===== src/rtl/pipelined_ripple_adder.sv =====
// Ripple-carry adder cut into WIDTH/STAGE_BITS registered slices with a valid/ready
// handshake. The whole pipeline advances in lockstep and freezes while the output stalls.
module pipelined_ripple_adder #(
    parameter int WIDTH      = 8,
    parameter int STAGE_BITS = 2,
    parameter bit SIGNED     = 1'b0
) (
    input  logic             clk,
    input  logic             rst,
    input  logic             in_valid,
    output logic             in_ready,
    input  logic [WIDTH-1:0] a,
    input  logic [WIDTH-1:0] b,
    input  logic             cin,
    output logic             out_valid,
    input  logic             out_ready,
    output logic [WIDTH-1:0] sum,
    output logic             cout,
    output logic             ovf
);

    localparam int STAGES = (STAGE_BITS > 0) ? (WIDTH / STAGE_BITS) : 1;

    if (WIDTH < 1 || STAGE_BITS < 1 || STAGE_BITS > WIDTH || (WIDTH % STAGE_BITS) != 0) begin : gen_param_check
        $error("pipelined_ripple_adder: illegal WIDTH/STAGE_BITS combination");
    end

    function automatic logic [STAGE_BITS:0] slice_add(input logic [STAGE_BITS-1:0] x,
                                                      input logic [STAGE_BITS-1:0] y,
                                                      input logic                  ci);
        return {1'b0, x} + {1'b0, y} + {{STAGE_BITS{1'b0}}, ci};
    endfunction

    // Carry into the MSB is recovered as x ^ y ^ s at that bit.
    function automatic logic ovf_flag(input logic x_msb, input logic y_msb,
                                      input logic s_msb, input logic co);
        return SIGNED ? (x_msb ^ y_msb ^ s_msb ^ co) : co;
    endfunction

    logic                  advance;
    logic [STAGES-1:0]     vld_q, vld_d, ld;
    logic [STAGES-1:0]     c_q, c_d;
    logic                  ovf_q, ovf_d;
    logic [WIDTH-1:0]      a_q [STAGES];
    logic [WIDTH-1:0]      b_q [STAGES];
    logic [WIDTH-1:0]      s_q [STAGES];
    logic [WIDTH-1:0]      a_d [STAGES];
    logic [WIDTH-1:0]      b_d [STAGES];
    logic [WIDTH-1:0]      s_d [STAGES];
    logic [STAGE_BITS-1:0] xs  [STAGES];
    logic [STAGE_BITS-1:0] ys  [STAGES];
    logic [STAGE_BITS:0]   r_sl [STAGES];

    assign advance   = !vld_q[STAGES-1] | out_ready;
    assign in_ready  = advance;
    assign out_valid = vld_q[STAGES-1];
    assign sum       = s_q[STAGES-1];
    assign cout      = c_q[STAGES-1];
    assign ovf       = ovf_q;

    // Operands shift down by one slice per stage (skew); sum slices enter at the top
    // and shift down, so the full sum is aligned when it leaves the last stage.
    always_comb begin
        vld_d = '0;
        ld    = '0;
        c_d   = '0;

        xs[0]    = a[STAGE_BITS-1:0];
        ys[0]    = b[STAGE_BITS-1:0];
        r_sl[0]  = slice_add(xs[0], ys[0], cin);
        a_d[0]   = a >> STAGE_BITS;
        b_d[0]   = b >> STAGE_BITS;
        s_d[0]   = WIDTH'(r_sl[0][STAGE_BITS-1:0]) << (WIDTH - STAGE_BITS);
        c_d[0]   = r_sl[0][STAGE_BITS];
        vld_d[0] = in_valid;
        ld[0]    = advance & in_valid;

        for (int k = 1; k < STAGES; k++) begin
            xs[k]    = a_q[k-1][STAGE_BITS-1:0];
            ys[k]    = b_q[k-1][STAGE_BITS-1:0];
            r_sl[k]  = slice_add(xs[k], ys[k], c_q[k-1]);
            a_d[k]   = a_q[k-1] >> STAGE_BITS;
            b_d[k]   = b_q[k-1] >> STAGE_BITS;
            s_d[k]   = (s_q[k-1] >> STAGE_BITS)
                     | (WIDTH'(r_sl[k][STAGE_BITS-1:0]) << (WIDTH - STAGE_BITS));
            c_d[k]   = r_sl[k][STAGE_BITS];
            vld_d[k] = vld_q[k-1];
            ld[k]    = advance & vld_q[k-1];
        end

        ovf_d = ovf_flag(xs[STAGES-1][STAGE_BITS-1], ys[STAGES-1][STAGE_BITS-1],
                         r_sl[STAGES-1][STAGE_BITS-1], r_sl[STAGES-1][STAGE_BITS]);
    end

    // Data registers only load behind a valid entry, so bubbles leave them untouched.
    always_ff @(posedge clk or posedge rst) begin
        if (rst) begin
            vld_q <= '0;
            c_q   <= '0;
            ovf_q <= 1'b0;
            for (int k = 0; k < STAGES; k++) begin
                a_q[k] <= '0;
                b_q[k] <= '0;
                s_q[k] <= '0;
            end
        end else begin
            if (advance) begin
                vld_q <= vld_d;
            end
            for (int k = 0; k < STAGES; k++) begin
                if (ld[k]) begin
                    a_q[k] <= a_d[k];
                    b_q[k] <= b_d[k];
                    s_q[k] <= s_d[k];
                    c_q[k] <= c_d[k];
                end
            end
            if (ld[STAGES-1]) begin
                ovf_q <= ovf_d;
            end
        end
    end

endmodule


===== config.mk =====
export PLATFORM = ihp-sg13g2
export DESIGN_NAME = pipelined_ripple_adder
export DESIGN_NICKNAME = d
export VERILOG_FILES = /design/src/rtl/pipelined_ripple_adder.sv
export SDC_FILE = /design/constraint.sdc
export NUM_CORES = 1
export LEC_CHECK = 0
export ABC_CLOCK_PERIOD_IN_PS = 1960
export BUFFER_PORTS_ARGS = -buffer_cell sg13g2_buf_4
export CORE_UTILIZATION = 50
export DETAILED_ROUTE_END_ITERATION = 8
export GPL_TIMING_DRIVEN = 0
export PLACE_DENSITY = 0.84
export SLEW_MARGIN = 10
export SYNTH_ARGS = -nofsm -noshare
export SYNTH_HDL_FRONTEND = slang
export SYNTH_SLANG_ARGS = --single-unit

===== constraint.sdc =====
create_clock -name clk -period 1.96 [get_ports clk]
set_input_delay 0.392 -clock clk [delete_from_list [all_inputs] [get_ports clk]]
set_output_delay 0.392 -clock clk [all_outputs]
set_load 0.01 [all_outputs]

== Yosys cells after proc, flatten, opt, wreduce, memory -nomap -nowiden ==
Cells that the tools add are included.
Storage, ports and cells
  register bits: 58
  bits in latches: 0
  RAM bits: 0
  ROM bits: 0
  input port bits: 21
  output and inout port bits: 12
  logic and storage cells: 32
  memories kept: 0
Operators by class
  add/sub/neg operators: 8
  multiply operators: 0
  divide/modulo/power cells: 0
  order comparisons: 0
  equality and inequality tests: 0
  shifts and indexed selects: 0
  muxes and demuxes: 0
  bitwise operators: 8
  reduce and logical (&&, ||, !) cells: 1
Operators by type and width (number)
  $or A6 B8 Y8: 3
  $add A2 B2 Y3: 4
  $add A3 B1 Y3: 4
  $and A1 B1 Y1: 4
  $logic_not A1 Y1: 1
  $or A1 B1 Y1: 1

== Logic depth before layout (Yosys ltp) ==
Gate-level depths: netlist (run 1).
  depth after elaboration: 3
  mapped depth: 7
  gate-level depth less buffers: 4

== Worst setup path after synthesis (run 1) ==
OpenSTA, ideal clock, no wires.
  path type: input to register
  start point: in out_ready
  end point: reg a_q[24] (netlist name)
  library setup time: 0.122 ns
  arrival time: 0.925 ns
  data required time: 1.838 ns
  slack: 0.913 ns
  stages: 6
  buffers on the path: 3
  cells stage by stage: nand2b_2 buf_8 nand2_2 buf_8 buf_8 mux2_1
Between the ends
  word-level cells in the longest chain between the ends: 2
RTL lines
  start, declared: line 16  | input logic out_ready,
  $or A1 B1 Y1: line 54  | assign advance = !vld_q[STAGES-1] | out_ready;
  net in_ready: line 11  | output logic in_ready,
  $and A1 B1 Y1: line 76  | ld[0] = advance & in_valid;
  end signal, assigned by index: line 112  | a_q[k] <= a_d[k];
  end, declared: line 44  | logic [WIDTH-1:0] a_q [STAGES];
The timed path passes the listed nets, and every way through them passes these cells.
A chain may end at the register's enable or synchronous reset.

== Final worst setup path (run 1) ==
  start point: in out_ready
  end point: reg b_q (netlist bit b_d[18])
Between the ends
  word-level cells in the longest chain between the ends: 2
RTL lines
  $or A1 B1 Y1: line 54
  $and A1 B1 Y1: line 76
  end signal, assigned by index: line 113  | b_q[k] <= b_d[k];
  end, declared: line 45  | logic [WIDTH-1:0] b_q [STAGES];
Every way passes these cells.

==> results of run 1 <==
-- per-layer routing --
layer | GRT usage, % | vias up | part of all wire (%)
Metal2 | 13.7 | 552 | 54
Metal1 | - | 751 | -
Metal5 | 0 | - | 0
Metal4 | 0 | 0 | 1.6
Metal3 | 8.09 | 13 | 44
-- flip-flops by register name (all words and copies together), names as in the netlist --
signal and cells:
a_q 6, ovf 1, vld_q 4, sum 8
a_d 6, s_q 12, b_q 6, b_d 6
c_q 3
-- critical path, cell delays in order --
cell and delay, ns:
buf_4 0.06, nand2b_2 0.11, buf_8 0.08, buf_1 0.16, nand2_2 0.07, buf_8 0.08, buf_1 0.21, buf_8 0.14
buf_1 0.20, mux2_1 0.21
-- synthesized netlist by cell type --
cell      count
nand2b_2      1
nand2_1      18
buf_8         5
or2_1         3
xnor2_1      12
or2_2         1
nor2_1        4
inv_1         8
buf_4         1
dfrbpq_1     52
mux2_1       35
mux2_2        5
buf_1         1
xor2_1        4
o21ai_1      15
a221oi_1      4
nand2_2       3
-- power groups by stage --
stage | sequential (uW) | combinational (uW) | clock [uW]
floorplan | 2250 | 729 | 0
global placement | 2290 | 953 | 0
detailed placement | 2300 | 1000 | 0
CTS | 2280 | 1010 | 404
global route | 2320 | 1090 | 439
finish | 2270 | 991 | 390
-- cells by family after synthesis --
kind of cell    count (synthesis)  share of synthesized area (%)
xor+xnor                       16                           5.61
simple gates                   30                           5.92
compound gates                 19                           4.69
flops                          52                           61.6
mux                            40                           17.8
buf+inv                        15                           4.43
-- metrics by stage --
stage | worst slack, ns | total power [uW] | area [um2] | util (%)
after floorplan | 0.450 | 2980 | 4140 | -
after global placement | 0.136 | 3240 | 4600 | 58.6
after detailed placement | 0.102 | 3300 | 4710 | 60.0
after CTS | 0.347 | 3690 | 4860 | 62.0
after global routing | 0.283 | 3850 | 4860 | 62.0
final | 0.374 | 3660 | 4860 | 62.0
-- area by class of cell --
| type | instances | share of cell area, % |
|---|---|---|
| Multi-Input combinational cell | 105 | 28.9 |
| Clock buffer | 9 | 2.69 |
| Clock inverter | 4 | 0.448 |
| Sequential cell | 52 | 52.4 |
| Timing Repair Buffer | 47 | 11.8 |
| Inverter | 8 | 0.896 |
| Buffer | 7 | 2.87 |
-- final timing paths --
check                           to  cells after the start  slack [ns]      start
setup / recovery           b_d[18]                     10        0.37  out_ready
hold / removal              sum[6]                      2        0.29     sum[6]
setup reg to reg           b_d[18]                      9        0.43   vld_q[3]
hold reg to reg             sum[6]                      2        0.29     sum[6]
max in group asynchronous   c_q[2]                      4        1.10        rst
min in group asynchronous   sum[7]                      3        0.56        rst
==> reports/results.tsv, run 1 <==
stage	metric	value	unit
worst_setup_path	CP required	2.08	ns
drt	router iterations before antenna repair	4	
sta	Final Max Slew Viols	0	
drt	vias per cell	5.67	
outcome	status	completed	
cts	clock tree from TritonCTS	done	
global_routing	vias in the first global route	1449	
final_layout	layout cell share with drive strength beyond 1	24.6	%
floorplanning	core area	0.00785	mm2
final_layout	Layout area overhead	17.5	%
pwr	cell-internal power	2890	uW
sta	RSZ-0062 raised after global routing	no	
floorplanning	tap cells	0	
run	max cap viols	0	
logic_synthesis	Syn Area/Cell	24.1	um2
sta	post-route clock period utilization	80.9	%
worst_setup_path	crit path max fanout	8	
floorplanning	I/O pins	33	
cts	root buffer cell	buf_4	
global_routing	initial antenna violation count	0	
cts	clock buffer count from CTS	9	
sta	Fin. Hold Viols	0	
worst_setup_path	Setup CP Type	input port to flop	
sta	max-fanout violation count	0	
logic_synthesis	ranking of synthesized cells by area	dfrbpq_1, mux2_1, xnor2_1	
sta	worst hold margin	0.286	ns
drt	wire per inst	23.5	um
drt	WL Metal4	86	um
placement	RD Place Congestion	0.512	
drt	Metal2 wire length	2940	um
floorplanning	Site Rows	23	
pwr	NetSw	765	uW
sta	maximum clock frequency	0.631	GHz
final_layout	diodes inserted	0	
logic_synthesis	synthesized flop and latch total	52	
pwr	clock share of power	10.7	%
drt	ANT nets after route	0	
logic_synthesis	Ys Warns	1	
final_layout	most frequent cells in the layout	dfrbpq_1, buf_4, mux2_1	
placement	number of port buffers	32	
logic_synthesis	synthesized instance count	172	
cts	Sink Count	52	
pwr	Net Sw Frac	20.9	%
drt	Metal3 wire len	2430	um
global_routing	largest net degree at the start of global routing	9	
floorplanning	die area	0.0159	mm2
final_layout	fillers	383	
floorplanning	Starting Density	52.7	%
cts	Clk pin slew, worst setup/hold paths	0.05	ns
drt	Post-Route WL	5450	um
logic_synthesis	post-synth top area share	61.6	%
cts	worst skew pair latency	0.23	ns
global_routing	gr usage total	5.27	%
cts	Setup Buffers After CTS	0	
placement	HPWL after detailed placement	4380	um
worst_setup_path	CP endpoint kind	flop	
sta	final setup fails	0	
sta	crit path time final	1.59	ns
sta	max-slew headroom at the worst pin	90.6	%
pwr	Power Dens Cells	752	mW/mm2
final_layout	commonest non-fill, non-tap cell in the layout	dfrbpq_1	
pwr	share of power burned in registers	62.2	%
final_layout	number of nets in the layout	251	
worst_setup_path	WP data arrival	1.70	ns
sta	Worst-Margin Slew	0.237	ns
placement	dpl cells	219	
logic_synthesis	Synth Net Count	193	
sta	clock skew	0.00318	ns
final_layout	Post-Layout Cell Count	232	
sta	Setup TNS Final	0	ns
worst_setup_path	Critical Path Start Type	input port	
global_routing	first-pass GRT wire length	9050	um
cts	CTS H-tree lvls	3	
final_layout	register area	0.00255	mm2
cts	post-CTS resize count	0	
global_routing	gr ovfl total	0	
floorplanning	Die Ht	126	um
pwr	Comb power frac	27.1	%
pwr	Lkg Pwr	0.223	uW
final_layout	multi-input gate area in the final layout	0.00141	mm2
logic_synthesis	sequential share of the synthesized area	61.6	%
logic_synthesis	Synth Cell Area	0.00414	mm2
cts	Max clock buf depth	2	
drt	DRT iter0 DRCs	54	
drt	via count	1316	
pwr	VDD IR max	0.00321	V
drt	Remaining DRCs	0	
cts	CTS Hold Bufs	0	
hold_path	Hold/Removal Path Class	flop to flop	
floorplanning	DIE WIDTH	126	um
logic_synthesis	Unique masters post-synth	17	
logic_synthesis	leading area contributor after synthesis	dfrbpq_1	
Note: power is estimated with default switching activity, not from simulation.
==> run 2: changes to the inputs <==
--- a/config.mk
+++ b/config.mk
@@ -5,7 +5,7 @@
 export SDC_FILE = /design/constraint.sdc
 export NUM_CORES = 1
 export LEC_CHECK = 0
-export ABC_CLOCK_PERIOD_IN_PS = 1960
+export ABC_CLOCK_PERIOD_IN_PS = 1600
 export BUFFER_PORTS_ARGS = -buffer_cell sg13g2_buf_4
 export CORE_UTILIZATION = 50
 export DETAILED_ROUTE_END_ITERATION = 8
==> constraint.sdc (replaced) <==
create_clock -name clk -period 1.6 [get_ports clk]
set_input_delay 0.32 -clock clk [delete_from_list [all_inputs] [get_ports clk]]
set_output_delay 0.32 -clock clk [all_outputs]
set_load 0.01 [all_outputs]
==> run 2 against run 1 <==
Against the previous run:
- sequential power grew 23%
- first-iteration DRC count shrank 5.6%
- sequential share of layout area is essentially flat
- critical path type is now flop to flop
- largest cell class unchanged
==> reports/results.tsv, run 2 (synthesis gave the netlist of run 1 again) <==
stage	metric	value	unit	change
sta	max-fanout violation count	0		unchanged
placement	number of port buffers	32		unchanged
sta	maximum clock frequency	0.700	GHz	
final_layout	max reg flops	12		unchanged
floorplanning	DIE WIDTH	126	um	unchanged
pwr	VDD IR max	0.00393	V	+22%
cts	Setup Buffers After CTS	0		unchanged
final_layout	Top reg by flops	s_q		
global_routing	initial antenna violation count	0		unchanged
worst_setup_path	WP data arrival	1.54	ns	-0.16 ns
worst_setup_path	Critical Path Start Type	flop		
floorplanning	Die Ht	126	um	unchanged
drt	Post-Route WL	5450	um	about the same
final_layout	Finished Cell Area	0.00486	mm2	about the same
drt	router iterations before antenna repair	4		unchanged
worst_setup_path	crit path max fanout	8		unchanged
floorplanning	core area	0.00785	mm2	unchanged
cts	root buffer cell	buf_4		
sta	post-route clock period utilization	89.2	%	
worst_setup_path	worst r2r dst	b_d[18]		
global_routing	vias in the first global route	1449		unchanged
worst_setup_path	CP endpoint	b_d[18]		
final_layout	Post-Layout Cell Count	232		unchanged
sta	Worst-Margin Slew	0.230	ns	-0.00630 ns
worst_setup_path	CP required	1.72	ns	-0.36 ns
drt	DRT iter0 DRCs	51		-5.6%
final_layout	layout cell share with drive strength beyond 1	25.0	%	+0.43 points
placement	HPWL after detailed placement	4380	um	unchanged
global_routing	gr ovfl total	0		unchanged
placement	dpl cells	219		unchanged
sta	Fin. Hold Viols	0		unchanged
pwr	Lkg Pwr	0.222	uW	-0.15%
sta	final setup fails	0		unchanged
global_routing	largest net degree at the start of global routing	9		unchanged
drt	via count	1314		-0.15%
floorplanning	Starting Density	52.7	%	unchanged
floorplanning	I/O pins	33		unchanged
cts	Clk pin slew, worst setup/hold paths	0.05	ns	about the same
floorplanning	tap cells	0		unchanged
drt	vias per cell	5.66		-0.15%
floorplanning	Site Rows	23		unchanged
worst_setup_path	Reg-to-Reg Start	vld_q[3]		
floorplanning	die area	0.0159	mm2	unchanged
hold_path	Hold/Removal Path Class	input port to flop		
cts	clock buffer count from CTS	9		unchanged
cts	CTS H-tree lvls	3		unchanged
placement	DP Area	0.00471	mm2	unchanged
cts	Max clock buf depth	2		unchanged
outcome	status	completed		
pwr	Power Dens Cells	921	mW/mm2	+22%
cts	Sink Count	52		unchanged
final_layout	most frequent cells in the layout	dfrbpq_1, buf_4, mux2_1		
sta	clock skew	0.00319	ns	+0.00000461 ns
worst_setup_path	CP startpoint	vld_q[3]		
sta	Final Max Slew Viols	0		unchanged
cts	clock tree from TritonCTS	done		
final_layout	diodes inserted	0		unchanged
sta	RSZ-0062 raised after global routing	no		
worst_setup_path	CP endpoint kind	flop		
drt	ANT nets after route	0		unchanged
global_routing	gr usage total	5.27	%	unchanged
hold_path	hold wc startpoint	b[4]		
drt	Remaining DRCs	0		unchanged
worst_setup_path	Setup CP Type	flop to flop		
sta	max-slew headroom at the worst pin	90.8	%	+0.25 points
placement	RD Place Congestion	0.512		unchanged
cts	worst skew pair latency	0.23	ns	about the same
worst_setup_path	Reg2Reg Depth	9		unchanged
final_layout	fillers	384		+0.26%
drt	wire per inst	23.5	um	about the same
run	max cap viols	0		unchanged
final_layout	number of nets in the layout	251		unchanged
global_routing	first-pass GRT wire length	9050	um	unchanged
final_layout	commonest non-fill, non-tap cell in the layout	dfrbpq_1		
sta	crit path time final	1.43	ns	
final_layout	Layout area overhead	17.6	%	about the same
worst_setup_path	flop-to-flop setup slack	0.17	ns	-0.26 ns
-- run 2: changes by cell type in the layout (fill, tap and decap cells not counted) --
cell	change
buf_1	-1
buf_2	+1
-- run 2: layer usage --
metal / vias up / GRT usage [%] / wire, um
Metal5: - / 0 / 0
Metal3: 13 / 8.09 / 2430
Metal4: 0 / 0 / 86
Metal1: 750 / - / -
Metal2: 551 / 13.7 / 2940
-- run 2: per-stage QoR --
step	TNS (ns)	setup slack (ns)	total power, uW	utilization [%]	hold WS (ns)
2_1_floorplan	0	0.162	3650	-	0.262
3_3_place_gp	-7.51	-0.152	3970	58.6	0.273
3_5_place_dp	-1.28	-0.186	4050	60.0	0.276
4_1_cts	0	0.0331	4530	62.0	0.265
5_1_grt	0	0.0559	4720	62.0	0.253
6_report	0	0.172	4480	62.0	0.274
-- run 2: area by class of cell --
class	count	area [um2]	area share, %
buffer	7	140	2.87
clock buffer	9	131	2.69
clock inverter	4	21.8	0.448
inverter	8	43.5	0.895
multi-input combinational	105	1410	28.9
sequential	52	2550	52.4
timing repair buffer	47	575	11.8
-- run 2: power breakdown --
group / switching [uW] / internal [uW]
Clock: 263 / 215
Combinational: 421 / 794
Sequential: 254 / 2530
Total: 937 / 3540
-- run 2: repair_timing --
action,4_1_cts,5_1_grt
hold buffers,0,0
gates resized for setup,0,1
endpoints found under the setup margin,0,7
hold endpoints to repair,0,0
-- run 2: how the worst min path moves through the flow --
stage	slack, ns	endpoint	cells after the start
3_3_place_gp	0.27	s_q[22]	2
3_5_place_dp	0.28	s_q[22]	2
2_1_floorplan	0.26	s_q[30]	2
6_report	0.27	b_d[16]	2
4_1_cts	0.27	b_d[16]	2
5_1_grt	0.25	b_q[24]	2
-- run 2: critical path, stage by stage (launching register included) --
cell      delay (ns)
dfrbpq_1        0.21
nand2b_2        0.06
buf_8           0.08
buf_1           0.16
nand2_2         0.07
buf_8           0.08
buf_2           0.14
buf_8           0.11
buf_1           0.19
mux2_1          0.21
